The PDK used here is IHP SG13G2 with a modified .lib file: the timing, capacitance and power values were changed, while the .lef, .gds and wire RC files are unchanged. All results below are for the modified .lib, and differ from what the original PDK gives.

[src/rtl/codec_tdm_intf.sv]
// TDM/I2S codec serial interface: derives MCLK/SCLK/LRCLK/RSTn from one frame counter,
// serialises NUM_CH transmit channels onto SDin and deserialises SDout into NUM_CH receive channels.
module codec_tdm_intf #(
    parameter int DATA_W      = 16,
    parameter int SLOT_W      = 16,
    parameter int NUM_CH      = 2,
    parameter int SCLK_DIV    = 16,
    parameter int WARM_FRAMES = 1,
    parameter int I2S_DELAY   = 0
) (
    input  logic                       clk,
    input  logic                       rst_n,
    input  logic [NUM_CH*DATA_W-1:0]   tx_data_i,
    input  logic                       tx_valid_i,
    output logic                       tx_ready_o,
    output logic [NUM_CH*DATA_W-1:0]   rx_data_o,
    output logic                       rx_valid_o,
    output logic                       tx_underrun_o,
    output logic                       running_o,
    output logic                       mclk_o,
    output logic                       sclk_o,
    output logic                       lrclk_o,
    output logic                       rstn_o,
    output logic                       sdin_o,
    input  logic                       sdout_i
);

    localparam int DW_ALL = NUM_CH * DATA_W;
    localparam int CW     = $clog2(2 * SCLK_DIV * SLOT_W * NUM_CH);
    localparam int SB     = $clog2(SCLK_DIV);
    localparam int PW     = CW - SB - 1;
    localparam int SW     = $clog2(SLOT_W);
    localparam int MB     = (SCLK_DIV == 32'sd2) ? 32'sd0 : 32'sd1;

    localparam logic [SB:0]   RISE_PH  = (SB + 1)'(SCLK_DIV - 32'sd1);
    localparam logic [SB:0]   FALL_PH  = {(SB + 1){1'b1}};
    localparam logic [CW-1:0] CNT_LAST = {CW{1'b1}};
    localparam logic [CW-1:0] CNT_ONE  = {{(CW - 1){1'b0}}, 1'b1};
    localparam logic [PW-1:0] DELAY    = PW'(I2S_DELAY);
    localparam logic [3:0]    WARM_N   = 4'(WARM_FRAMES);

    typedef enum logic [1:0] {
        ST_RESET = 2'd0,
        ST_WARM  = 2'd1,
        ST_RUN   = 2'd2
    } state_e;

    // Maps a stream position to a channel bit index (MSB first), or -1 for slot padding.
    function automatic int bit_index(input logic [PW-1:0] q);
        int j;
        int s;
        j = int'(q[SW-1:0]);
        s = int'(q[PW-1:SW]);
        if (j < DATA_W) begin
            bit_index = s * DATA_W + DATA_W - 32'sd1 - j;
        end else begin
            bit_index = -32'sd1;
        end
    endfunction

    function automatic logic pick_bit(input logic [DW_ALL-1:0] img, input int idx);
        logic b;
        b = 1'b0;
        for (int i = 32'sd0; i < DW_ALL; i++) begin
            b = b | (img[i] & (i == idx));
        end
        return b;
    endfunction

    state_e              state_q, state_d;
    logic [CW-1:0]       cnt_q, cnt_d;
    logic [3:0]          warm_q, warm_d;
    logic [DW_ALL-1:0]   buf_q, buf_d;
    logic                buf_full_q, buf_full_d;
    logic [DW_ALL-1:0]   img_q, img_d;
    logic [DW_ALL-1:0]   rx_asm_q, rx_asm_d;
    logic [DW_ALL-1:0]   rx_data_q, rx_data_d;
    logic                sdin_q, sdin_d;
    logic                rx_valid_q, rx_valid_d;
    logic                underrun_q, underrun_d;
    logic                tx_ready_q, tx_ready_d;
    logic                rstn_q, rstn_d;
    logic                running_q, running_d;

    logic                boundary_s, rise_s, fall_s, accept_s;
    logic [PW-1:0]       p_cur_s, p_next_s;
    int                  tx_idx_s, rx_idx_s;

    assign boundary_s = (cnt_q == CNT_LAST);
    assign rise_s     = (cnt_q[SB:0] == RISE_PH);
    assign fall_s     = (cnt_q[SB:0] == FALL_PH);
    assign accept_s   = tx_valid_i & tx_ready_q;
    assign p_cur_s    = cnt_q[CW-1:SB+1];

    // Sequencer: codec reset frame, warm-up frames, then continuous run.
    always_comb begin
        state_d = state_q;
        warm_d  = warm_q;
        case (state_q)
            ST_RESET: begin
                if (boundary_s) begin
                    warm_d  = 4'd0;
                    state_d = (WARM_FRAMES == 32'sd0) ? ST_RUN : ST_WARM;
                end else begin
                    state_d = ST_RESET;
                end
            end
            ST_WARM: begin
                if (boundary_s) begin
                    warm_d  = warm_q + 4'd1;
                    state_d = ((warm_q + 4'd1) == WARM_N) ? ST_RUN : ST_WARM;
                end else begin
                    state_d = ST_WARM;
                end
            end
            ST_RUN:  state_d = ST_RUN;
            default: state_d = ST_RESET;
        endcase
        rstn_d    = (state_d != ST_RESET);
        running_d = (state_d == ST_RUN);
    end

    // Datapath: transmit buffer/frame image, serial bit selection and receive assembly.
    always_comb begin
        cnt_d      = cnt_q + CNT_ONE;
        buf_d      = buf_q;
        buf_full_d = buf_full_q;
        img_d      = img_q;
        rx_asm_d   = rx_asm_q;
        rx_data_d  = rx_data_q;
        sdin_d     = sdin_q;
        rx_valid_d = 1'b0;
        underrun_d = 1'b0;
        p_next_s   = cnt_d[CW-1:SB+1];
        tx_idx_s   = bit_index(p_next_s - DELAY);
        rx_idx_s   = bit_index(p_cur_s - DELAY);

        // Only frames that started in RUN are delivered; the image for the next frame is chosen here.
        if (boundary_s && (state_q == ST_RUN)) begin
            rx_data_d  = rx_asm_q;
            rx_valid_d = 1'b1;
            if (buf_full_q) begin
                img_d      = buf_q;
                buf_full_d = 1'b0;
            end else begin
                img_d      = {DW_ALL{1'b0}};
                underrun_d = 1'b1;
            end
        end else if (boundary_s) begin
            img_d = {DW_ALL{1'b0}};
        end else begin
            img_d = img_q;
        end

        if (accept_s) begin
            buf_d      = tx_data_i;
            buf_full_d = 1'b1;
        end else begin
            buf_d = buf_q;
        end

        if (fall_s) begin
            sdin_d = pick_bit(img_d, tx_idx_s);
        end else begin
            sdin_d = sdin_q;
        end

        if (rise_s) begin
            for (int i = 32'sd0; i < DW_ALL; i++) begin
                rx_asm_d[i] = (i == rx_idx_s) ? sdout_i : rx_asm_q[i];
            end
        end else begin
            rx_asm_d = rx_asm_q;
        end

        tx_ready_d = running_d & ~buf_full_d;
    end

    // State and datapath registers; rst_n clears everything, discarding any partial frame.
    always_ff @(posedge clk or negedge rst_n) begin
        if (!rst_n) begin
            state_q    <= ST_RESET;
            cnt_q      <= {CW{1'b0}};
            warm_q     <= 4'd0;
            buf_q      <= {DW_ALL{1'b0}};
            buf_full_q <= 1'b0;
            img_q      <= {DW_ALL{1'b0}};
            rx_asm_q   <= {DW_ALL{1'b0}};
            rx_data_q  <= {DW_ALL{1'b0}};
            sdin_q     <= 1'b0;
            rx_valid_q <= 1'b0;
            underrun_q <= 1'b0;
            tx_ready_q <= 1'b0;
            rstn_q     <= 1'b0;
            running_q  <= 1'b0;
        end else begin
            state_q    <= state_d;
            cnt_q      <= cnt_d;
            warm_q     <= warm_d;
            buf_q      <= buf_d;
            buf_full_q <= buf_full_d;
            img_q      <= img_d;
            rx_asm_q   <= rx_asm_d;
            rx_data_q  <= rx_data_d;
            sdin_q     <= sdin_d;
            rx_valid_q <= rx_valid_d;
            underrun_q <= underrun_d;
            tx_ready_q <= tx_ready_d;
            rstn_q     <= rstn_d;
            running_q  <= running_d;
        end
    end

    assign mclk_o        = cnt_q[MB];
    assign sclk_o        = cnt_q[SB];
    assign lrclk_o       = ~cnt_q[CW-1];
    assign rstn_o        = rstn_q;
    assign sdin_o        = sdin_q;
    assign tx_ready_o    = tx_ready_q;
    assign rx_data_o     = rx_data_q;
    assign rx_valid_o    = rx_valid_q;
    assign tx_underrun_o = underrun_q;
    assign running_o     = running_q;

endmodule

[config.mk]
export PLATFORM = ihp-sg13g2
export DESIGN_NAME = codec_tdm_intf
export DESIGN_NICKNAME = d
export VERILOG_FILES = /design/src/rtl/codec_tdm_intf.sv
export SDC_FILE = /design/constraint.sdc
export NUM_CORES = 1
export LEC_CHECK = 0
export BUFFER_PORTS_ARGS = -buffer_cell sg13g2_buf_2
export CAP_MARGIN = 10
export CORE_ASPECT_RATIO = 1.5
export CORE_MARGIN = 30
export CORE_UTILIZATION = 58
export CTS_BUF_LIST = sg13g2_buf_16
export CTS_CLUSTER_SIZE = 6
export DETAILED_ROUTE_END_ITERATION = 10
export GPL_ROUTABILITY_DRIVEN = 0
export LIB_FILES = /design/modified/sg13g2_stdcell_typ_1p20V_25C.lib
export PLACE_DENSITY = 0.91
export SYNTH_ARGS = -nofsm -noshare
export SYNTH_HDL_FRONTEND = slang
export SYNTH_SLANG_ARGS = --single-unit
[constraint.sdc]
create_clock -name clk -period 1.3 [get_ports clk]
set_clock_uncertainty 0.15 [all_clocks]
set_input_delay 0.26 -clock clk [delete_from_list [all_inputs] [get_ports clk]]
set_output_delay 0.26 -clock clk [all_outputs]
set_load 0.02 [all_outputs]
[ihp-sg13g2_excerpts/config.mk]
# From ihp-sg13g2/config.mk (excerpt)
# The design's config.mk overrides what is set with ?=.
export DONT_USE_CELLS += \
sg13g2_lgcp_1 \
sg13g2_sighold \
sg13g2_slgcp_1 \
sg13g2_dfrbp_2
export CORE_MARGIN ?= 17.5
export PLACE_DENSITY ?= 0.65
export MIN_ROUTING_LAYER    ?= Metal2
export MAX_ROUTING_LAYER    ?= Metal5
[ihp-sg13g2_excerpts/tech.lef]
# From ihp-sg13g2/lef/sg13g2_tech.lef (excerpt)
LAYER Metal2
  TYPE ROUTING ;
  DIRECTION VERTICAL ;
  PITCH 0.48 ;
  WIDTH 0.20 ;
END Metal2
LAYER Metal3
  TYPE ROUTING ;
  DIRECTION HORIZONTAL ;
  PITCH 0.42 ;
  WIDTH 0.20 ;
END Metal3
LAYER Metal4
  TYPE ROUTING ;
  DIRECTION VERTICAL ;
  PITCH 0.48 ;
  WIDTH 0.20 ;
END Metal4
LAYER Metal5
  TYPE ROUTING ;
  DIRECTION HORIZONTAL ;
  PITCH 0.42 ;
  WIDTH 0.20 ;
END Metal5
# From ihp-sg13g2/lef/sg13g2_stdcell.lef (excerpt)
SITE CoreSite
  CLASS CORE ;
  SIZE 0.48 BY 3.78 ;
END CoreSite
[ihp-sg13g2_excerpts/setRC.tcl]
# From ihp-sg13g2/setRC.tcl (excerpt)
# kohm/um and pF/um, for estimates until the routed wires are extracted.
set_layer_rc -layer Metal2 -resistance 2.53519E-03 -capacitance 1.69121E-04
set_layer_rc -layer Metal3 -resistance 1.54329E-03 -capacitance 1.82832E-04
set_layer_rc -layer Metal4 -resistance 6.31424E-04 -capacitance 1.66454E-04
set_layer_rc -layer Metal5 -resistance 6.84051E-04 -capacitance 8.57431E-05
set_wire_rc -signal -resistance 2.07259E-03 -capacitance 1.73072E-04
set_wire_rc -clock -resistance 2.48603E-03 -capacitance 1.44812E-04
[ihp-sg13g2_excerpts/modified/cells.lib]
/* modified .lib (not the original values) */
/* An excerpt, not the whole library; the values are the modified ones that the flow read. Cells:
   for some kinds of gate, the type with the most instances after synthesis of run 1. It also covers
   part of the worst setup path after synthesis of run 1. Delay tables are given for some arcs of
   that path, cut to the rows and columns near its slews and loads. Where several tables fit an
   arc's edges, the slowest sets its delay; tables that set no delay on this path are left out. The
   other tables are samples, cut to their first index points. Other cells, attributes and tables are
   omitted. */
/* /design/modified/sg13g2_stdcell_typ_1p20V_25C.lib (modified) */
library (sg13g2_stdcell_typ_1p20V_25C) {
  delay_model : table_lookup;
  capacitive_load_unit (1,pf);
  leakage_power_unit : "1pW";
  time_unit : "1ns";
  voltage_unit : "1V";
  nom_voltage : 1.2;
  power_lut_template (POWER_7x7ds1) {
    variable_1 : input_transition_time;
    variable_2 : total_output_net_capacitance;
  }
  lu_table_template (TIMING_DELAY_7x7ds1) {
    variable_1 : input_net_transition;
    variable_2 : total_output_net_capacitance;
  }
  power_lut_template (passive_POWER_7x1ds1) {
    variable_1 : input_transition_time;
  }
  cell (sg13g2_a21oi_1) {
    area : 9.072;
    cell_leakage_power : 155.689;
    pin (Y) {
      direction : "output";
      function : "!((A1*A2)+B1)";
      timing () {
        related_pin : "A1";
        timing_sense : negative_unate;
        timing_type : combinational;
        cell_rise (TIMING_DELAY_7x7ds1) {
          index_1 ("0.0186, 0.0966");
          index_2 ("0.001, 0.0234");
          values ( \
            "0.022986, 0.0875645", \
            "0.0355974, 0.103469" \
          );
        }
      }
    }
    pin (A1) {
      direction : "input";
      capacitance : 0.00364684;
    }
    pin (A2) {
      direction : "input";
      capacitance : 0.00368988;
    }
    pin (B1) {
      direction : "input";
      capacitance : 0.00348273;
    }
  }
  cell (sg13g2_and2_1) {
    area : 9.072;
    cell_leakage_power : 243.57;
    pin (X) {
      direction : "output";
      function : "(A*B)";
    }
    pin (A) {
      direction : "input";
      capacitance : 0.00284767;
    }
    pin (B) {
      direction : "input";
      capacitance : 0.00284045;
    }
  }
  cell (sg13g2_and4_1) {
    area : 14.5152;
    pin (X) {
      direction : "output";
      function : "(A*B*C*D)";
      timing () {
        related_pin : "D";
        timing_sense : positive_unate;
        timing_type : combinational;
        cell_rise (TIMING_DELAY_7x7ds1) {
          index_1 ("0.0966, 0.174");
          index_2 ("0.001, 0.0234");
          values ( \
            "0.0838095, 0.125424", \
            "0.0940735, 0.136211" \
          );
        }
      }
    }
    pin (A) {
      direction : "input";
      capacitance : 0.00265414;
    }
    pin (B) {
      direction : "input";
      capacitance : 0.00279528;
    }
    pin (C) {
      direction : "input";
      capacitance : 0.00279013;
    }
    pin (D) {
      direction : "input";
      capacitance : 0.00279905;
    }
  }
  cell (sg13g2_buf_1) {
    area : 7.2576;
    cell_leakage_power : 262.554;
    pin (X) {
      direction : "output";
      function : "A";
    }
    pin (A) {
      direction : "input";
      capacitance : 0.00298767;
    }
  }
  cell (sg13g2_buf_4) {
    area : 14.5152;
    pin (X) {
      direction : "output";
      function : "A";
      timing () {
        related_pin : "A";
        timing_sense : positive_unate;
        timing_type : combinational;
        cell_fall (TIMING_DELAY_7x7ds1) {
          index_1 ("0.0186, 0.0966");
          index_2 ("0.001, 0.0936");
          values ( \
            "0.046209, 0.093718", \
            "0.0738854, 0.122141" \
          );
        }
      }
    }
    pin (A) {
      direction : "input";
      capacitance : 0.00488684;
    }
  }
  cell (sg13g2_dfrbpq_1) {
    area : 48.9888;
    cell_leakage_power : 714.722;
    pin (Q) {
      direction : "output";
      function : "IQ";
      timing () {
        related_pin : "CLK";
        timing_sense : non_unate;
        timing_type : rising_edge;
        cell_rise (TIMING_DELAY_7x7ds1) {
          index_1 ("0.0186, 0.0966, 0.174");
          index_2 ("0.0234, 0.039");
          values ( \
            "0.172814, 0.2066", \
            "0.202568, 0.236445", \
            "0.222495, 0.256363" \
          );
        }
      }
    }
    pin (CLK) {
      direction : "input";
      capacitance : 0.00276968;
      internal_power () {
        rise_power (passive_POWER_7x1ds1) {
          index_1 ("0.0186, 0.0966, 0.174");
          values ( \
            "0.0143608, 0.0138587, 0.013893" \
          );
        }
      }
    }
    pin (D) {
      direction : "input";
      capacitance : 0.00141962;
    }
    pin (RESET_B) {
      direction : "input";
      capacitance : 0.00508666;
    }
    ff (IQ,IQN) {
      clear : "RESET_B'";
      clocked_on : "CLK";
      next_state : "D";
    }
  }
  cell (sg13g2_inv_1) {
    area : 5.4432;
    cell_leakage_power : 107.105;
    pin (Y) {
      direction : "output";
      function : "!(A)";
      timing () {
        related_pin : "A";
        timing_sense : negative_unate;
        timing_type : combinational;
        cell_rise (TIMING_DELAY_7x7ds1) {
          index_1 ("0.0186, 0.0966");
          index_2 ("0.001, 0.0234");
          values ( \
            "0.0100767, 0.0415995", \
            "0.0195184, 0.0624157" \
          );
        }
      }
    }
    pin (A) {
      direction : "input";
      capacitance : 0.00355564;
    }
  }
  cell (sg13g2_mux2_1) {
    area : 18.144;
    cell_leakage_power : 367.045;
    pin (X) {
      direction : "output";
      function : "(!S*A0)+(S*A1)";
      timing () {
        related_pin : "S";
        timing_sense : negative_unate;
        timing_type : combinational;
        when : "(A0 * !A1)";
        cell_fall (TIMING_DELAY_7x7ds1) {
          index_1 ("0.0186, 0.0966");
          index_2 ("0.001, 0.0234");
          values ( \
            "0.121974, 0.180122", \
            "0.151353, 0.209437" \
          );
        }
      }
      internal_power () {
        related_pin : "S";
        rise_power (POWER_7x7ds1) {
          index_1 ("0.0186, 0.0966, 0.174");
          index_2 ("0.001, 0.0234, 0.039");
          values ( \
            "0.0118906, 0.0123892, 0.0124252", \
            "0.0117709, 0.0122442, 0.0123207", \
            "0.01173, 0.0121106, 0.0121913" \
          );
        }
      }
    }
    pin (A0) {
      direction : "input";
      capacitance : 0.00336447;
    }
    pin (A1) {
      direction : "input";
      capacitance : 0.00349038;
    }
    pin (S) {
      direction : "input";
      capacitance : 0.00611088;
    }
  }
  cell (sg13g2_nand2_1) {
    area : 7.2576;
    cell_leakage_power : 227.488;
    pin (Y) {
      direction : "output";
      function : "!(A*B)";
      internal_power () {
        related_pin : "B";
        rise_power (POWER_7x7ds1) {
          index_1 ("0.0186, 0.0966");
          index_2 ("0.001, 0.0234");
          values ( \
            "0.00187979, 0.00202197", \
            "0.00173278, 0.00189078" \
          );
        }
      }
    }
    pin (A) {
      direction : "input";
      capacitance : 0.00297251;
    }
    pin (B) {
      direction : "input";
      capacitance : 0.00306746;
    }
  }
  cell (sg13g2_nand4_1) {
    area : 10.8864;
    pin (Y) {
      direction : "output";
      function : "!(A*B*C*D)";
      timing () {
        related_pin : "C";
        timing_sense : negative_unate;
        timing_type : combinational;
        cell_fall (TIMING_DELAY_7x7ds1) {
          index_1 ("0.0186, 0.0966, 0.174");
          index_2 ("0.001, 0.0234");
          values ( \
            "0.038803, 0.125986", \
            "0.0513716, 0.14068", \
            "0.0601539, 0.153453" \
          );
        }
      }
    }
    pin (A) {
      direction : "input";
      capacitance : 0.00295716;
    }
    pin (B) {
      direction : "input";
      capacitance : 0.00310065;
    }
    pin (C) {
      direction : "input";
      capacitance : 0.00311994;
    }
    pin (D) {
      direction : "input";
      capacitance : 0.00308932;
    }
  }
  cell (sg13g2_nor2_1) {
    area : 7.2576;
    cell_leakage_power : 151.75;
    pin (Y) {
      direction : "output";
      function : "!(A+B)";
      timing () {
        related_pin : "A";
        timing_sense : negative_unate;
        timing_type : combinational;
        cell_rise (TIMING_DELAY_7x7ds1) {
          index_1 ("0.0186, 0.0966, 0.174");
          index_2 ("0.001, 0.0234, 0.039");
          values ( \
            "0.0339778, 0.140063, 0.212784", \
            "0.0531446, 0.165272, 0.238238", \
            "0.0635591, 0.187269, 0.261165" \
          );
        }
      }
    }
    pin (A) {
      direction : "input";
      capacitance : 0.00361841;
    }
    pin (B) {
      direction : "input";
      capacitance : 0.00347368;
    }
  }
  cell (sg13g2_o21ai_1) {
    area : 9.072;
    cell_leakage_power : 233.018;
    pin (Y) {
      direction : "output";
      function : "!((A1+A2)*B1)";
      timing () {
        related_pin : "A1";
        timing_sense : negative_unate;
        timing_type : combinational;
        cell_rise (TIMING_DELAY_7x7ds1) {
          index_1 ("0.0186, 0.0966, 0.174");
          index_2 ("0.001, 0.0234");
          values ( \
            "0.0340892, 0.11405", \
            "0.0486276, 0.130576", \
            "0.0580808, 0.14472" \
          );
        }
      }
    }
    pin (A1) {
      direction : "input";
      capacitance : 0.00313554;
    }
    pin (A2) {
      direction : "input";
      capacitance : 0.00310676;
    }
    pin (B1) {
      direction : "input";
      capacitance : 0.00298496;
    }
  }
  cell (sg13g2_or2_1) {
    area : 9.072;
    cell_leakage_power : 184.981;
    pin (X) {
      direction : "output";
      function : "(A+B)";
      timing () {
        related_pin : "A";
        timing_sense : positive_unate;
        timing_type : combinational;
        cell_rise (TIMING_DELAY_7x7ds1) {
          index_1 ("0.0186, 0.0966");
          index_2 ("0.001, 0.0234, 0.039");
          values ( \
            "0.0310017, 0.0672876, 0.0911757", \
            "0.0514417, 0.0880154, 0.111933" \
          );
        }
      }
    }
    pin (A) {
      direction : "input";
      capacitance : 0.00318469;
    }
    pin (B) {
      direction : "input";
      capacitance : 0.00296328;
    }
  }
  cell (sg13g2_xnor2_1) {
    area : 14.5152;
    cell_leakage_power : 539.505;
    pin (Y) {
      direction : "output";
      function : "!(A^B)";
      timing () {
        related_pin : "A";
        timing_sense : non_unate;
        timing_type : combinational;
        cell_rise (TIMING_DELAY_7x7ds1) {
          index_1 ("0.0186, 0.0966, 0.174");
          index_2 ("0.001, 0.0234");
          values ( \
            "0.0456927, 0.156589", \
            "0.0688278, 0.18361", \
            "0.0831996, 0.206948" \
          );
        }
      }
    }
    pin (A) {
      direction : "input";
      capacitance : 0.00505961;
    }
    pin (B) {
      direction : "input";
      capacitance : 0.00457948;
    }
  }
}
# results with the modified .lib
# Word level (Yosys, flattened, before mapping)
# Cells that the tools add are included.
op_classes:
  shift: 0
  div_mod_pow: 0
  mux: 15
  n_lt_le_gt_ge: 0
  eq_ne: 71
  mul: 0
  addsub: 8
  reduce_logical: 39
  bitwise_logic: 67
ops:
  columns: ["op", "n"]
  rows:
  - ["$eq A6 B8 Y1 const A", 32]
  - ["$eq A5 B8 Y1 const A", 16]
  - ["$mux W32", 3]
  - ["$eq A4 B8 Y1 const A", 8]
  - ["$logic_not A32 Y1", 2]
  - ["$reduce_and A2 Y1", 32]
  - ["$and A1 B1 Y1", 34]
  - ["$eq A3 B8 Y1 const A", 4]
  - ["$or A1 B1 Y1", 31]
  - ["$eq A2 B8 Y1 const A", 2]
  - ["$sub A7 B5 Y8", 2]
  - ["$sub A6 B1 Y7 const B", 2]
  - ["$add A5 B5 Y6 const B", 2]
  - ["$add A10 B1 Y10 const B", 1]
  - ["$eq A10 B10 Y1 const B", 1]
  - ["$mux W4", 2]
  - ["$pmux W4 S2", 1]
  - ["$mux W1", 6]
  - ["$pmux W2 S3", 1]
  - ["$eq A5 B4 Y1 const B", 1]
  - ["$eq A5 B5 Y1 const B", 1]
  - ["$add A4 B1 Y4 const B", 1]
  - ["$eq A2 B2 Y1 const B", 2]
  - ["$eq A4 B1 Y1 const B", 1]
  - ["other kinds (8)", 12]
totals:
  latch_bits: 0
  output_inout_bits: 41
  in_bits: 36
  ramBits: 0
  reg_bits: 151
  romBits: 0
  memories: 0

# Longest topological paths before layout
# Gate-level depths: netlist of run 1.
logic_depth:
  depth_word: 37
  ltp_mapped: 12
  ltp_nobuf: 8

# Least setup slack after synthesis of run 1
# OpenSTA, ideal clock, no wires.
synth_path:
  path_type: "register to register"
  startpoint: "register cnt_q[1]"
  endpoint: "register rx_data_q[10], in the netlist rx_data_o[10]"
  synth_period_minus_slack_ns: 1.116
  required_time_ns: 1.056
  setup_slack_ns: 0.184
  arrival_ns: 0.872
  path_stages_with_launch: 9
  n_path_buf: 4
  path_cell_list: "dfrbpq_1 and4_1 buf_2 nand4_1 buf_4 nor2_1 buf_2 buf_8 mux2_1"
synth_via:
  elab_chain_cells: 2
synth_rtl:
  columns: ["item", "line_no", "text"]
  rows:
  - ["start, declared", "71", "logic [CW-1:0] cnt_q, cnt_d;"]
  - ["start signal, assigned", "183", "cnt_q <= {CW{1'b0}};"]
  - ["start signal, assigned", "198", "cnt_q <= cnt_d;"]
  - ["$eq A10 B10 Y1", "89", "assign boundary_s = (cnt_q == CNT_LAST);"]
  - ["$logic_and A1 B1 Y1", "139", "if (boundary_s && (state_q == ST_RUN)) begin"]
  - ["end signal, assigned", "189", "rx_data_q <= {DW_ALL{1'b0}};"]
  - ["end signal, assigned", "204", "rx_data_q <= rx_data_d;"]
  - ["end, declared", "77", "logic [DW_ALL-1:0] rx_data_q, rx_data_d;"]
# Every way passes these cells.
# A chain may end at the register's enable or synchronous reset.

# Worst setup path in the final report of run 1
layout_path:
  startpoint: "register cnt_q[6]"
  endpoint: "register rx_data_q[6], in the netlist rx_data_o[6]"
# Same word-level chain as after synthesis.

# Cells and area after synthesis of run 1, for the excerpt's cell types
synth_cell_usage:
  columns: ["cell_type", "n", "area_um2"]
  rows:
  - ["dfrbpq_1", 149, 7299.3]
  - ["mux2_1", 108, 1959.6]
  - ["nand2_1", 57, 413.7]
  - ["inv_1", 40, 217.7]
  - ["nor2_1", 27, 196.0]
  - ["o21ai_1", 24, 217.7]
  - ["buf_1", 19, 137.9]
  - ["and2_1", 17, 154.2]
  - ["a21oi_1", 15, 136.1]
  - ["nand4_1", 9, 98.0]
  - ["xnor2_1", 7, 101.6]
  - ["or2_1", 4, 36.3]
  - ["and4_1", 3, 43.5]
  - ["buf_4", 3, 43.5]
  - ["types not in the excerpt (19)", 109, 1231.5]
  - ["total", 591, 12286.7]

# Slew, load and delay along the worst setup path after synthesis of run 1
# OpenSTA, ideal clock, no wires.
synth_launch:
  path_type: "register to register"
  launch_clk_at_ns: 0.0000
synth_path_arcs:
  columns: ["cell_type", "arc", "edges", "input_slew_ns", "output_load_pF", "arc_delay_ns"]
  rows:
  - ["dfrbpq_1", "CLK to Q", "rise to rise", 0.0000, 0.0372, 0.1955]
  - ["and4_1", "D to X", "rise to rise", 0.1234, 0.0035, 0.0920]
  - ["buf_2", "A to X", "rise to rise", 0.0207, 0.0270, 0.0718]
  - ["nand4_1", "C to Y", "rise to fall", 0.0486, 0.0047, 0.0581]
  - ["buf_4", "A to X", "fall to fall", 0.0463, 0.0363, 0.0743]
  - ["nor2_1", "A to Y", "fall to rise", 0.0317, 0.0035, 0.0492]
  - ["buf_2", "A to X", "rise to rise", 0.0430, 0.0592, 0.1151]
  - ["buf_8", "A to X", "rise to rise", 0.0956, 0.0617, 0.0868]
  - ["mux2_1", "S to X", "rise to fall", 0.0344, 0.0014, 0.1290]
synth_capture:
  arrival_ns: 0.8718
  required_time_ns: 1.0560
  setup_slack_ns: 0.1841

# results with the modified .lib
==> impl_results.html, run 1 <==
<table>
<tr><th>Metric</th><th>Value</th></tr>
<tr><th colspan="2">Setup path</th></tr>
<tr><td>Worst reg-to-reg setup slack</td><td>70 ps</td></tr>
<tr><td>Maximum fanout encountered on the critical timing path</td><td>8</td></tr>
<tr><td>Reg2reg path depth</td><td>6</td></tr>
<tr><td>Required time worst endpoint</td><td>1280 ps</td></tr>
<tr><td>Critical Path Source Type</td><td>flip-flop</td></tr>
<tr><td>List of cells traversed by the critical path</td><td>and4_1 -&gt; nand4_1 -&gt; nor2_1 -&gt; buf_2 -&gt; buf_1 -&gt; mux2_1</td></tr>
<tr><td>Path type of the worst setup path</td><td>flip-flop to flip-flop</td></tr>
<tr><td>Arrival time at the worst endpoint</td><td>1200 ps</td></tr>
<tr><td>Worst path max stage delay</td><td>190 ps</td></tr>
<tr><td>Top delay family on crit path</td><td>simple AND/OR/NAND/NOR gates</td></tr>
<tr><td>R2r endpoint</td><td>rx_data_o[6]</td></tr>
<tr><td>Buffers and inverters on the worst path</td><td>2</td></tr>
<tr><td>RR Startpoint</td><td>cnt_q[6]</td></tr>
<tr><td>Critical path endpoint category</td><td>flip-flop</td></tr>
<tr><td>Critical Path Slowest Stage Cell</td><td>sg13g2_dfrbpq_1</td></tr>
<tr><th colspan="2">Synthesis</th></tr>
<tr><td>Net count after synthesis</td><td>627</td></tr>
<tr><td>Synth Register Bits</td><td>149</td></tr>
<tr><td>Post-synthesis sequential area ratio</td><td>59.4%</td></tr>
<tr><td>Gate count after technology mapping</td><td>591</td></tr>
<tr><td>Library cell occupying the most area in the post-synthesis netlist</td><td>sg13g2_dfrbpq_1</td></tr>
<tr><td>Top post-synthesis cells by area</td><td>sg13g2_dfrbpq_1 59%, sg13g2_mux2_1 16%, sg13g2_nand2_1 3.4%, sg13g2_inv_1 1.8%, sg13g2_o21ai_1 1.8%</td></tr>
<tr><td>Number of warnings printed during yosys synthesis</td><td>1</td></tr>
<tr><td>Top_reg_cell synth</td><td>sg13g2_dfrbpq_1</td></tr>
<tr><td>Avg Inst Size Synth</td><td>20.8 sq um</td></tr>
<tr><td>Area share of the largest cell type after synthesis</td><td>59.4%</td></tr>
<tr><td>Cell area after synthesis</td><td>12,300 sq um</td></tr>
<tr><td>Count of distinct cell types in the synthesized netlist</td><td>33</td></tr>
<tr><th colspan="2">Drt</th></tr>
<tr><td>Wire per inst</td><td>32.4 um</td></tr>
<tr><td>DRC violation count after routing</td><td>0</td></tr>
<tr><td>First-pass iteration count of the detailed router</td><td>4</td></tr>
<tr><td>Routed Wire Length</td><td>24.8 mm</td></tr>
<tr><td>Post-route antenna net violation count</td><td>0</td></tr>
<tr><td>Drt via density</td><td>6.68</td></tr>
<tr><td>Detailed-route via count</td><td>5,107</td></tr>
<tr><td>Violation count after the first detailed-route iteration</td><td>439</td></tr>
<tr><th colspan="2">STA</th></tr>
<tr><td>Final setup fails</td><td>0</td></tr>
<tr><td>Worst Hold Margin</td><td>41.8 ps</td></tr>
<tr><td>Final setup TNS</td><td>0 ps</td></tr>
<tr><td>Slew of the pin with the lowest slew margin</td><td>303 ps</td></tr>
<tr><td>Fraction of the cycle the final worst path needs</td><td>94.3%</td></tr>
<tr><td>Final count of hold timing violations</td><td>0</td></tr>
<tr><td>Pins over their fanout limit</td><td>1</td></tr>
<tr><td>Max-Slew Margin vs Limit</td><td>87.9%</td></tr>
<tr><td>Time the final worst path needs with I/O delays and setup</td><td>1230 ps</td></tr>
<tr><td>RSZ-0062 raised after global routing</td><td>no</td></tr>
<tr><td>Count of pins over their slew limit</td><td>0</td></tr>
<tr><td>Fmax</td><td>816 MHz</td></tr>
<tr><th colspan="2">Run status</th></tr>
<tr><td>Failing checks</td><td>max-fanout violations</td></tr>
<tr><td>Outcome</td><td>complete, but fails checks</td></tr>
<tr><th colspan="2">Global route</th></tr>
<tr><td>Maximum number of pins on one net before global-route repair</td><td>17</td></tr>
<tr><td>Vias in the first global route</td><td>5,001</td></tr>
<tr><td>Overall Global Routing Usage</td><td>7.88%</td></tr>
<tr><td>Antenna violations before repair</td><td>0</td></tr>
<tr><td>Wire length of the first global-routing pass</td><td>37.4 mm</td></tr>
<tr><td>Total congestion overflow after global routing</td><td>0</td></tr>
<tr><th colspan="2">Clock tree</th></tr>
<tr><td>H-tree levels</td><td>5</td></tr>
<tr><td>Maximum buffer depth of the clock tree</td><td>3</td></tr>
<tr><td>CTS root buf</td><td>sg13g2_buf_16</td></tr>
<tr><td>Clock-pin slew on the worst setup and hold paths</td><td>20 ps</td></tr>
<tr><td>Number of sinks driven by the clock tree</td><td>149</td></tr>
<tr><td>Clock Latency Late Sink</td><td>230 ps</td></tr>
<tr><td>TritonCTS Buffers</td><td>49</td></tr>
<tr><td>Number of setup buffers added after CTS</td><td>0</td></tr>
<tr><td>Clock tree from TritonCTS</td><td>done</td></tr>
<tr><td>Post-CTS sizing</td><td>0</td></tr>
<tr><td>Number of buffers inserted by hold repair at cts</td><td>0</td></tr>
<tr><th colspan="2">Layout</th></tr>
<tr><td>Number of nets in the finished design</td><td>792</td></tr>
<tr><td>Post-Layout Inst Area</td><td>15,500 sq um</td></tr>
<tr><td>Fraction of layout instances using a drive strength above 1</td><td>18.2%</td></tr>
<tr><td>Antenna Diode Count</td><td>0</td></tr>
<tr><td>Synthesis-to-layout area growth</td><td>25.9%</td></tr>
<tr><th colspan="2">Power</th></tr>
<tr><td>Power consumption</td><td>14.6 mW</td></tr>
<tr><td>Worst-case vdd ir drop</td><td>10.8 mV</td></tr>
<tr><td>Power per Cell Area</td><td>946 nW/um^2</td></tr>
<tr><td>P_leak</td><td>936 nW</td></tr>
<tr><th colspan="2">Floorplanning</th></tr>
<tr><td>Std-Cell Core Area</td><td>21,100 sq um</td></tr>
<tr><td>Die X</td><td>179 um</td></tr>
<tr><td>Die area</td><td>42,600 sq um</td></tr>
<tr><td>Total I/O pin count</td><td>77</td></tr>
<tr><td>Std cell rows</td><td>47</td></tr>
<tr><td>Vertical die dimension</td><td>238 um</td></tr>
<tr><td>Tap cell count</td><td>0</td></tr>
<tr><td>Initial standard-cell utilization of the core</td><td>58.3%</td></tr>
<tr><th colspan="2">Worst hold path</th></tr>
<tr><td>Tightest Hold Check Type</td><td>primary input to flip-flop</td></tr>
<tr><td>WHS Path Cells</td><td>2</td></tr>
<tr><td>Worst Hold Endpoint</td><td>buf_q[2]</td></tr>
<tr><td>Startpoint of the tightest hold check path</td><td>tx_data_i[2]</td></tr>
<tr><th colspan="2">Place</th></tr>
<tr><td>Number of buffer cells added on primary ports</td><td>76</td></tr>
<tr><td>Cell area reported after detailed placement</td><td>13,200 sq um</td></tr>
<tr><td>HPWL Detailed</td><td>17.4 mm</td></tr>
<tr><th colspan="2">Job</th></tr>
<tr><td>Number of violations of the max-capacitance limit</td><td>0</td></tr>
</table>
cell families after synthesis:
family                    Yosys count  synth area share [%]
buffers and inverters              82                  5.32
AOI/OAI and AO/OA                  64                  5.37
DFF                               149                  59.4
and+or+nand+nor                   179                  12.7
muxes                             109                  16.3
xor gates and xnor gates            8                 0.945
Yosys cell counts, types with 6 or more instances:
cell type	number
sg13g2_dfrbpq_1	149
sg13g2_mux2_1	108
sg13g2_nand2_1	57
sg13g2_inv_1	40
sg13g2_nor2_1	27
sg13g2_o21ai_1	24
sg13g2_buf_1	19
sg13g2_nor3_1	19
sg13g2_and2_1	17
sg13g2_a21oi_1	15
sg13g2_buf_2	15
sg13g2_nand3_1	13
sg13g2_a22oi_1	12
sg13g2_nand4_1	9
sg13g2_a21o_1	7
sg13g2_nand2b_1	7
sg13g2_nor4_1	7
sg13g2_xnor2_1	7
sg13g2_a221oi_1	6
sg13g2_nor2b_1	6
cell type report:
| cell class | instances | area [sq um] |
|---|---|---|
| clock buffers | 49 | 2220 |
| clock inverters | 11 | 59.9 |
| fillers | 778 | 5590 |
| inverters | 40 | 218 |
| multi-input cells | 360 | 4330 |
| flip-flops and latches | 149 | 7300 |
| repair buffers | 156 | 1340 |
placed cells by master, fill, tap and decap left out, types with 2 or more instances in the layout:
cell             Yosys  final
sg13g2_a221oi_1      6      6
sg13g2_o21ai_1      24     24
sg13g2_xnor2_1       7      7
sg13g2_nand3b_1      2      2
sg13g2_nand4_1       9      9
sg13g2_nor2_1       27     27
sg13g2_a21oi_1      15     15
sg13g2_buf_4         3      4
sg13g2_mux2_1      108    108
sg13g2_nand3_1      13     13
sg13g2_and2_1       17     17
sg13g2_a22oi_1      12     12
sg13g2_and4_1        3      3
sg13g2_or4_1         3      3
sg13g2_buf_16        0     49
sg13g2_nand2b_1      7      7
sg13g2_nor3_1       19     19
sg13g2_nor4_1        7      7
sg13g2_inv_1        40     51
sg13g2_buf_1        19     68
sg13g2_nand2_1      57     57
sg13g2_dfrbpq_1    149    149
sg13g2_a21o_1        7      7
sg13g2_or2_1         4      4
sg13g2_buf_2        15     82
sg13g2_nor2b_1       6      6
worst max-delay path by stage:
stage	depth (start not counted)	endpoint	startpoint	slack, ps
6_report	6	rx_data_o[6]	cnt_q[6]	70
5_1_grt	9	sdin_o	cnt_q[6]	6
4_1_cts	6	rx_data_o[6]	cnt_q[6]	80
3_5_place_dp	9	sdin_o	cnt_q[0]	90
3_3_place_gp	9	sdin_o	cnt_q[1]	140
2_1_floorplan	8	rx_data_o[10]	cnt_q[1]	180
worst reg2reg max path: cells and delay by family (launching register included):
family                 cells  stage delay, ps
AND/OR/NAND/NOR            3             340
multiplexers               1             180
flip-flops                 1             190
buffers and inverters      2             260
through the flow:
| stage | setup WS, ps | instances | utilization [%] |
|---|---|---|---|
| 2_1_floorplan | 184 | 591 | - |
| 3_3_place_gp | 143 | 704 | 62.5 |
| 3_5_place_dp | 93.5 | 704 | 62.5 |
| 4_1_cts | 83.0 | 764 | 73.4 |
| 5_1_grt | 5.89 | 765 | 73.4 |
| 6_report | 74.7 | 765 | 73.4 |
per-layer routing:
| metal | routed length (um) | GRT usage [%] |
|---|---|---|
| Metal5 | 23 | 0 |
| Metal4 | 1860 | 0.429 |
| Metal3 | 9160 | 10.3 |
| Metal2 | 13800 | 21.9 |
sequential cells by signal, indices dropped and copies added (netlist names):
signal,count
state_q,1
img_q,31
rx_valid_o,1
running_o,1
rx_asm_q,32
warm_q,4
tx_ready_o,1
cnt_q,10
buf_full_q,1
rstn_o,1
buf_q,32
tx_underrun_o,1
sdin_o,1
rx_data_o,32
report_power, final:
| group | internal, mW | switching [mW] |
|---|---|---|
| Combinational | 0.0626 | 0.0913 |
| Clock | 4.13 | 2.23 |
| Sequential | 8.09 | 0.0244 |
Power figures use the tool's default switching activity.
==> inputs of run 2 (changes only) <==
--- a/config.mk
+++ b/config.mk
@@ -9,13 +9,14 @@
 export CAP_MARGIN = 10
 export CORE_ASPECT_RATIO = 1.5
 export CORE_MARGIN = 30
-export CORE_UTILIZATION = 58
+export CORE_UTILIZATION = 52
 export CTS_BUF_LIST = sg13g2_buf_16
 export CTS_CLUSTER_SIZE = 6
 export DETAILED_ROUTE_END_ITERATION = 10
 export GPL_ROUTABILITY_DRIVEN = 0
 export LIB_FILES = /design/modified/sg13g2_stdcell_typ_1p20V_25C.lib
-export PLACE_DENSITY = 0.91
+export PLACE_DENSITY = 0.86
+export SETUP_SLACK_MARGIN = 0.3
 export SYNTH_ARGS = -nofsm -noshare
 export SYNTH_HDL_FRONTEND = slang
 export SYNTH_SLANG_ARGS = --single-unit
==> constraint.sdc (replaced) <==
create_clock -name clk -period 1.1 [get_ports clk]
set_clock_uncertainty 0.15 [all_clocks]
set_input_delay 0.22 -clock clk [delete_from_list [all_inputs] [get_ports clk]]
set_output_delay 0.22 -clock clk [all_outputs]
set_load 0.02 [all_outputs]
# results with the modified .lib
==> run 2 against run 1 <==
  * The flow finishes with violations (max-fanout violations, negative setup slack)
  * Combinational power is 64% higher
  * Fmax rose by 11%
  * First-iteration DRC count grew 8.4%
  * Die area is 8.1% higher
  * Critical endpoint is now sdin_o
==> impl_results.html, run 2 (synthesis gave the netlist of run 1 again) <==
<table>
<tr><th>Metric</th><th>Value</th></tr>
<tr><th colspan="2">Clock tree</th></tr>
<tr><td>Clock-pin slew on the worst setup and hold paths</td><td>20 ps</td></tr>
<tr><td>Number of sinks driven by the clock tree</td><td>149</td></tr>
<tr><td>CTS root buf</td><td>sg13g2_buf_16</td></tr>
<tr><td>TritonCTS Buffers</td><td>49</td></tr>
<tr><td>Clock tree from TritonCTS</td><td>done</td></tr>
<tr><td>H-tree levels</td><td>5</td></tr>
<tr><td>Clock Latency Late Sink</td><td>230 ps</td></tr>
<tr><td>Maximum buffer depth of the clock tree</td><td>3</td></tr>
<tr><th colspan="2">STA</th></tr>
<tr><td>Post-layout worst setup margin</td><td>-7.65 ps</td></tr>
<tr><td>Final setup fails</td><td>1</td></tr>
<tr><td>Max-Slew Margin vs Limit</td><td>89.6%</td></tr>
<tr><td>Fmax</td><td>903 MHz</td></tr>
<tr><td>Count of pins over their slew limit</td><td>0</td></tr>
<tr><td>Time the final worst path needs with I/O delays and setup</td><td>1110 ps</td></tr>
<tr><td>Slew of the pin with the lowest slew margin</td><td>260 ps</td></tr>
<tr><td>Final count of hold timing violations</td><td>0</td></tr>
<tr><td>Pins over their fanout limit</td><td>1</td></tr>
<tr><td>Fraction of the cycle the final worst path needs</td><td>101%</td></tr>
<tr><td>RSZ-0062 raised after global routing</td><td>yes</td></tr>
<tr><th colspan="2">Global route</th></tr>
<tr><td>Wire length of the first global-routing pass</td><td>43.5 mm</td></tr>
<tr><td>Overall Global Routing Usage</td><td>8.45%</td></tr>
<tr><td>Vias in the first global route</td><td>5,675</td></tr>
<tr><td>Antenna violations before repair</td><td>0</td></tr>
<tr><td>Maximum number of pins on one net before global-route repair</td><td>17</td></tr>
<tr><td>Total congestion overflow after global routing</td><td>0</td></tr>
<tr><th colspan="2">Drt</th></tr>
<tr><td>Drt via density</td><td>6.62</td></tr>
<tr><td>DRC violation count after routing</td><td>0</td></tr>
<tr><td>Wl on Metal2</td><td>18.7 mm</td></tr>
<tr><td>Routed Metal4 length</td><td>2.84 mm</td></tr>
<tr><td>Detailed-route via count</td><td>6,074</td></tr>
<tr><td>Wire per inst</td><td>35.5 um</td></tr>
<tr><td>Post-route antenna net violation count</td><td>0</td></tr>
<tr><td>Violation count after the first detailed-route iteration</td><td>476</td></tr>
<tr><td>First-pass iteration count of the detailed router</td><td>5</td></tr>
<tr><td>Routed Wire Length</td><td>32.5 mm</td></tr>
<tr><td>Metal3 Wirelength</td><td>11.0 mm</td></tr>
<tr><th colspan="2">Place</th></tr>
<tr><td>Setup Slack @ Placement</td><td>-13.4 ps</td></tr>
<tr><td>HPWL Detailed</td><td>18.1 mm</td></tr>
<tr><td>Number of buffer cells added on primary ports</td><td>76</td></tr>
<tr><th colspan="2">Worst hold path</th></tr>
<tr><td>Worst Hold Endpoint</td><td>img_q[12]</td></tr>
<tr><td>WHS Path Cells</td><td>2</td></tr>
<tr><td>Tightest Hold Check Type</td><td>flip-flop to flip-flop</td></tr>
<tr><td>Startpoint of the tightest hold check path</td><td>img_q[12]</td></tr>
<tr><th colspan="2">Power</th></tr>
<tr><td>Worst-case vdd ir drop</td><td>16.8 mV</td></tr>
<tr><td>Power per Cell Area</td><td>960 nW/um^2</td></tr>
<tr><td>P_leak</td><td>1040 nW</td></tr>
<tr><th colspan="2">Setup path</th></tr>
<tr><td>RR Startpoint</td><td>cnt_q[6]</td></tr>
<tr><td>Worst reg-to-reg setup slack</td><td>-8 ps</td></tr>
<tr><td>Reg2reg path depth</td><td>9</td></tr>
<tr><td>Arrival time at the worst endpoint</td><td>1080 ps</td></tr>
<tr><td>Required time worst endpoint</td><td>1070 ps</td></tr>
<tr><td>R2r endpoint</td><td>sdin_o</td></tr>
<tr><td>Top delay family on crit path</td><td>simple AND/OR/NAND/NOR gates</td></tr>
<tr><td>Maximum fanout encountered on the critical timing path</td><td>8</td></tr>
<tr><td>Critical Path Source Type</td><td>flip-flop</td></tr>
<tr><td>Critical Path Slowest Stage Cell</td><td>sg13g2_dfrbpq_2</td></tr>
<tr><td>Critical path endpoint category</td><td>flip-flop</td></tr>
<tr><td>Buffers and inverters on the worst path</td><td>2</td></tr>
<tr><td>List of cells traversed by the critical path</td><td>and4_1 -&gt; nand4_1 -&gt; buf_4 -&gt; buf_8 -&gt; mux2_2 -&gt; a221oi_1 -&gt; nor4_1 -&gt; a21oi_1 -&gt; a22oi_1</td></tr>
<tr><td>Worst path max stage delay</td><td>140 ps</td></tr>
<tr><td>Path type of the worst setup path</td><td>flip-flop to flip-flop</td></tr>
<tr><th colspan="2">Floorplanning</th></tr>
<tr><td>Std-Cell Core Area</td><td>23,100 sq um</td></tr>
<tr><td>Total I/O pin count</td><td>77</td></tr>
<tr><td>Vertical die dimension</td><td>248 um</td></tr>
<tr><td>Die area</td><td>46,100 sq um</td></tr>
<tr><td>Die X</td><td>186 um</td></tr>
<tr><td>Initial standard-cell utilization of the core</td><td>53.2%</td></tr>
<tr><td>Std cell rows</td><td>49</td></tr>
<tr><td>Tap cell count</td><td>0</td></tr>
<tr><th colspan="2">Run status</th></tr>
<tr><td>Outcome</td><td>complete, but fails checks</td></tr>
<tr><td>Failing checks</td><td>max-fanout violations, negative setup slack</td></tr>
<tr><th colspan="2">Layout</th></tr>
<tr><td>Commonest non-fill, non-tap cell in the layout</td><td>sg13g2_buf_1</td></tr>
<tr><td>Fraction of layout instances using a drive strength above 1</td><td>31.5%</td></tr>
<tr><td>Antenna Diode Count</td><td>0</td></tr>
<tr><td>Leading cell types in the layout, fill and taps excluded</td><td>131 x sg13g2_buf_1, 107 x sg13g2_mux2_1, 107 x sg13g2_dfrbpq_1, 76 x sg13g2_buf_2, 58 x sg13g2_buf_8</td></tr>
<tr><td>Util after Layout</td><td>78.9%</td></tr>
<tr><td>Synthesis-to-layout area growth</td><td>48.5%</td></tr>
<tr><td>Number of nets in the finished design</td><td>945</td></tr>
<tr><th colspan="2">Job</th></tr>
<tr><td>Number of violations of the max-capacitance limit</td><td>0</td></tr>
</table>
[run 2: changes by cell type in the layout (fill, tap and decap cells not counted), sizes merged]
cell	change
buf	+122
dlygate4sd3	+31
[run 2: repair_timing]
| action | CTS | global route |
|---|---|---|
| hold endpoints to repair | 28 | 4 |
| pin swaps | 21 | 18 |
| resized for setup | 141 | 63 |
| setup endpoints to repair | 169 | 176 |
| setup buffers | 58 | 36 |
| hold buffers | 28 | 4 |
[run 2: worst register-to-register path: stages (launching register included)]
cell	delay, ps
sg13g2_dfrbpq_2	140
sg13g2_and4_1	100
sg13g2_nand4_1	80
sg13g2_buf_4	80
sg13g2_buf_8	70
sg13g2_mux2_2	140
sg13g2_a221oi_1	50
sg13g2_nor4_1	130
sg13g2_a21oi_1	30
sg13g2_a22oi_1	50
[run 2: layout make-up]
class,instances,area [sq um]
clock buffer,49,2220
clock inverter,11,59.9
fill,690,4870
inverter,40,223
multi-input combinational,360,4540
sequential,149,7380
timing repair buffer,309,3830
[run 2: worst max-delay path by stage]
stage / start / endpoint / slack (ps) / cells after the start
after global placement: cnt_q[0] / sdin_o / 8 / 9
after CTS: cnt_q[1] / sdin_o / 90 / 9
after detailed placement: cnt_q[0] / sdin_o / -10 / 9
after floorplan: cnt_q[7] / sdin_o / 80 / 11
final: cnt_q[6] / sdin_o / -8 / 9
after global routing: cnt_q[1] / sdin_o / -110 / 9
[run 2: where the power goes]
group	switching (mW)	internal [mW]
clock	2.79	4.88
combinational	0.133	0.120
sequential	0.0327	9.57
total	2.95	14.6
[run 2: through the flow]
step	total power [mW]	cell area [sq um]	hold WS [ps]	cells	setup TNS [ps]
floorplan	9.68	12500	30.0	591	0
global placement	9.80	13500	36.4	732	0
detailed placement	9.82	13500	38.4	732	-13.4
CTS	17.4	17500	0.490	878	0
global route	17.8	18200	-17.1	918	-468
finish	17.5	18200	45.6	918	-7.65
[run 2: layer usage]
metal / share of wire, % / vias up / track usage [%]
Metal1: - / 2809 / -
Metal2: 57 / 2890 / 24.4
Metal3: 34 / 373 / 10.5
Metal4: 8.7 / 2 / 0.352
Metal5: 0.049 / - / 0
==> inputs of run 3 (changes only) <==
--- a/config.mk
+++ b/config.mk
@@ -7,7 +7,6 @@
 export LEC_CHECK = 0
 export BUFFER_PORTS_ARGS = -buffer_cell sg13g2_buf_2
 export CAP_MARGIN = 10
-export CORE_ASPECT_RATIO = 1.5
 export CORE_MARGIN = 30
 export CORE_UTILIZATION = 52
 export CTS_BUF_LIST = sg13g2_buf_16
# results with the modified .lib
==> run 3 against run 2 <==
  * The run still ends with max-fanout violations, negative setup slack unresolved
  * Design area fell by 0.26%
  * Fmax fell by 1.8%
  * Routed wire length is 7.5% lower
  * Clock power decreased by 0.7%
  * Sequential share of layout area increased by 0.095 points
  * Cell count is 2.1% lower
  * Worst setup slack worse by 20 ps
  * Clock-buffer cell count did not move
  * Flip-flop and latch count is the same
  * Sequential power barely moved
  * Combinational power down 12%
==> impl_results.html, run 3 (synthesis gave the netlist of run 1 again) <==
<table>
<tr><th>Metric</th><th>Value</th></tr>
<tr><th colspan="2">Drt</th></tr>
<tr><td>Routed Wire Length</td><td>30.1 mm</td></tr>
<tr><td>Post-route antenna net violation count</td><td>0</td></tr>
<tr><td>First-pass iteration count of the detailed router</td><td>4</td></tr>
<tr><td>Violation count after the first detailed-route iteration</td><td>347</td></tr>
<tr><td>Drt via density</td><td>6.31</td></tr>
<tr><td>Detailed-route via count</td><td>5,676</td></tr>
<tr><td>DRC violation count after routing</td><td>0</td></tr>
<tr><td>Wire per inst</td><td>33.5 um</td></tr>
<tr><th colspan="2">Run status</th></tr>
<tr><td>Failing checks</td><td>max-fanout violations, negative setup slack</td></tr>
<tr><td>Outcome</td><td>complete, but fails checks</td></tr>
<tr><th colspan="2">Clock tree</th></tr>
<tr><td>Clock-pin slew on the worst setup and hold paths</td><td>20 ps</td></tr>
<tr><td>H-tree levels</td><td>5</td></tr>
<tr><td>CTS root buf</td><td>sg13g2_buf_16</td></tr>
<tr><td>TritonCTS Buffers</td><td>49</td></tr>
<tr><td>Clock Latency Late Sink</td><td>220 ps</td></tr>
<tr><td>Clock tree from TritonCTS</td><td>done</td></tr>
<tr><td>Maximum buffer depth of the clock tree</td><td>3</td></tr>
<tr><td>Number of sinks driven by the clock tree</td><td>149</td></tr>
<tr><th colspan="2">Layout</th></tr>
<tr><td>Commonest non-fill, non-tap cell in the layout</td><td>sg13g2_buf_1</td></tr>
<tr><td>Post-Layout Inst Area</td><td>18,200 sq um</td></tr>
<tr><td>Antenna Diode Count</td><td>0</td></tr>
<tr><td>Fraction of layout instances using a drive strength above 1</td><td>33.1%</td></tr>
<tr><td>Number of nets in the finished design</td><td>923</td></tr>
<tr><td>Synthesis-to-layout area growth</td><td>48.1%</td></tr>
<tr><td>Leading cell types in the layout, fill and taps excluded</td><td>124 x sg13g2_buf_1, 108 x sg13g2_mux2_1, 108 x sg13g2_dfrbpq_1, 64 x sg13g2_buf_2, 59 x sg13g2_buf_8</td></tr>
<tr><th colspan="2">Floorplanning</th></tr>
<tr><td>Total I/O pin count</td><td>77</td></tr>
<tr><td>Initial standard-cell utilization of the core</td><td>53.1%</td></tr>
<tr><td>Die X</td><td>214 um</td></tr>
<tr><td>Std cell rows</td><td>40</td></tr>
<tr><td>Tap cell count</td><td>0</td></tr>
<tr><td>Vertical die dimension</td><td>214 um</td></tr>
<tr><td>Std-Cell Core Area</td><td>23,200 sq um</td></tr>
<tr><td>Die area</td><td>45,700 sq um</td></tr>
<tr><th colspan="2">Setup path</th></tr>
<tr><td>Worst path max stage delay</td><td>150 ps</td></tr>
<tr><td>Path type of the worst setup path</td><td>flip-flop to flip-flop</td></tr>
<tr><td>Critical path endpoint category</td><td>flip-flop</td></tr>
<tr><td>Critical Path Slowest Stage Cell</td><td>sg13g2_dfrbpq_2</td></tr>
<tr><td>List of cells traversed by the critical path</td><td>and4_1 -&gt; nand4_1 -&gt; buf_8 -&gt; buf_8 -&gt; mux2_1 -&gt; and4_1 -&gt; or4_1 -&gt; o21ai_1 -&gt; a22oi_1</td></tr>
<tr><td>Maximum fanout encountered on the critical timing path</td><td>8</td></tr>
<tr><td>Required time worst endpoint</td><td>1080 ps</td></tr>
<tr><td>Critical Path Source Type</td><td>flip-flop</td></tr>
<tr><td>Arrival time at the worst endpoint</td><td>1110 ps</td></tr>
<tr><th colspan="2">Global route</th></tr>
<tr><td>Wire length of the first global-routing pass</td><td>42.8 mm</td></tr>
<tr><td>Vias in the first global route</td><td>5,693</td></tr>
<tr><td>Antenna violations before repair</td><td>0</td></tr>
<tr><td>Maximum number of pins on one net before global-route repair</td><td>17</td></tr>
<tr><td>Total congestion overflow after global routing</td><td>0</td></tr>
<tr><td>Overall Global Routing Usage</td><td>8.26%</td></tr>
<tr><th colspan="2">Place</th></tr>
<tr><td>Cell area reported after detailed placement</td><td>13,400 sq um</td></tr>
<tr><td>Number of buffer cells added on primary ports</td><td>76</td></tr>
<tr><td>Setup Slack @ Placement</td><td>25.7 ps</td></tr>
<tr><td>HPWL Detailed</td><td>17.9 mm</td></tr>
<tr><th colspan="2">Job</th></tr>
<tr><td>Number of violations of the max-capacitance limit</td><td>0</td></tr>
<tr><th colspan="2">STA</th></tr>
<tr><td>Post-layout worst setup margin</td><td>-27.6 ps</td></tr>
<tr><td>Max-Slew Margin vs Limit</td><td>89.8%</td></tr>
<tr><td>Worst Hold Margin</td><td>10.4 ps</td></tr>
<tr><td>Fraction of the cycle the final worst path needs</td><td>103%</td></tr>
<tr><td>Slew of the pin with the lowest slew margin</td><td>255 ps</td></tr>
<tr><td>RSZ-0062 raised after global routing</td><td>yes</td></tr>
<tr><td>Final count of hold timing violations</td><td>0</td></tr>
<tr><td>Fmax</td><td>887 MHz</td></tr>
<tr><td>Final setup TNS</td><td>-72.0 ps</td></tr>
<tr><td>Time the final worst path needs with I/O delays and setup</td><td>1130 ps</td></tr>
<tr><td>Final setup fails</td><td>7</td></tr>
<tr><td>Pins over their fanout limit</td><td>1</td></tr>
<tr><td>Count of pins over their slew limit</td><td>0</td></tr>
<tr><th colspan="2">Power</th></tr>
<tr><td>Power per Cell Area</td><td>958 nW/um^2</td></tr>
<tr><td>P_leak</td><td>1020 nW</td></tr>
<tr><td>Worst-case vdd ir drop</td><td>9.38 mV</td></tr>
<tr><th colspan="2">Worst hold path</th></tr>
<tr><td>Tightest Hold Check Type</td><td>primary input to flip-flop</td></tr>
</table>
run 3: cell types whose count changed in the layout (fill, tap and decap cells not counted), sizes merged:
| cell | previous run | this run |
|---|---|---|
| dlygate4sd3 | 32 | 24 |
| buf | 326 | 312 |
| inv | 51 | 54 |
run 3: area by class of cell:
cell class / instances / area (sq um)
flip-flops and latches: 149 / 7370
repair buffers: 287 / 3710
clock buffers: 49 / 2220
inverters: 40 / 221
fillers: 761 / 4950
multi-input cells: 360 / 4590
clock inverters: 14 / 76.2
run 3: repair_timing:
| action | in CTS | in global routing |
|---|---|---|
| pin swaps | 24 | 21 |
| hold buffers | 20 | 4 |
| hold endpoints to repair | 20 | 4 |
| setup buffers | 63 | 31 |
| endpoints found under the setup margin | 173 | 153 |
| resized for setup | 157 | 51 |
| gates cloned | 0 | 0 |
run 3: power by group:
part           switching, mW  internal [mW]
Clock                   2.72           4.89
Sequential            0.0287           9.57
Combinational          0.118          0.105
Total                   2.87           14.6
run 3: critical path, delay by kind of cell (launching register included):
family                 cells  cell delay, ps
AOI/OAI and AO/OA          2              90
buffers and inverters      2             140
DFF                        1             150
muxes                      1             110
and+or+nand+nor            4             390
run 3: final timing paths:
path	start	endpoint	slack, ps	depth (start not counted)
min reg2reg	img_q[28]	img_q[28]	50	2
max in group asynchronous	rst_n	rx_data_o[12]	400	3
min	tx_data_i[2]	buf_q[2]	10	2
max reg2reg	cnt_q[3]	sdin_o	-30	9
max	cnt_q[3]	sdin_o	-30	9
min in group asynchronous	rst_n	cnt_q[8]	120	2
run 3: metrics by stage:
stage	total power, mW	util, %	cells
2_1_floorplan	9.68	-	591
3_3_place_gp	9.80	57.7	718
3_5_place_dp	9.81	57.7	718
4_1_cts	17.4	75.6	864
5_1_grt	17.8	78.6	899
6_report	17.4	78.6	899
run 3: metal layers:
metal | part of all wire [%] | global-route usage (%) | up-vias | wire [um]
Metal5 | 0 | 0 | - | 0
Metal4 | 5.5 | 0.423 | 0 | 1670
Metal3 | 38 | 11.9 | 244 | 11500
Metal2 | 56 | 21.8 | 2673 | 16900
Metal1 | - | - | 2759 | -
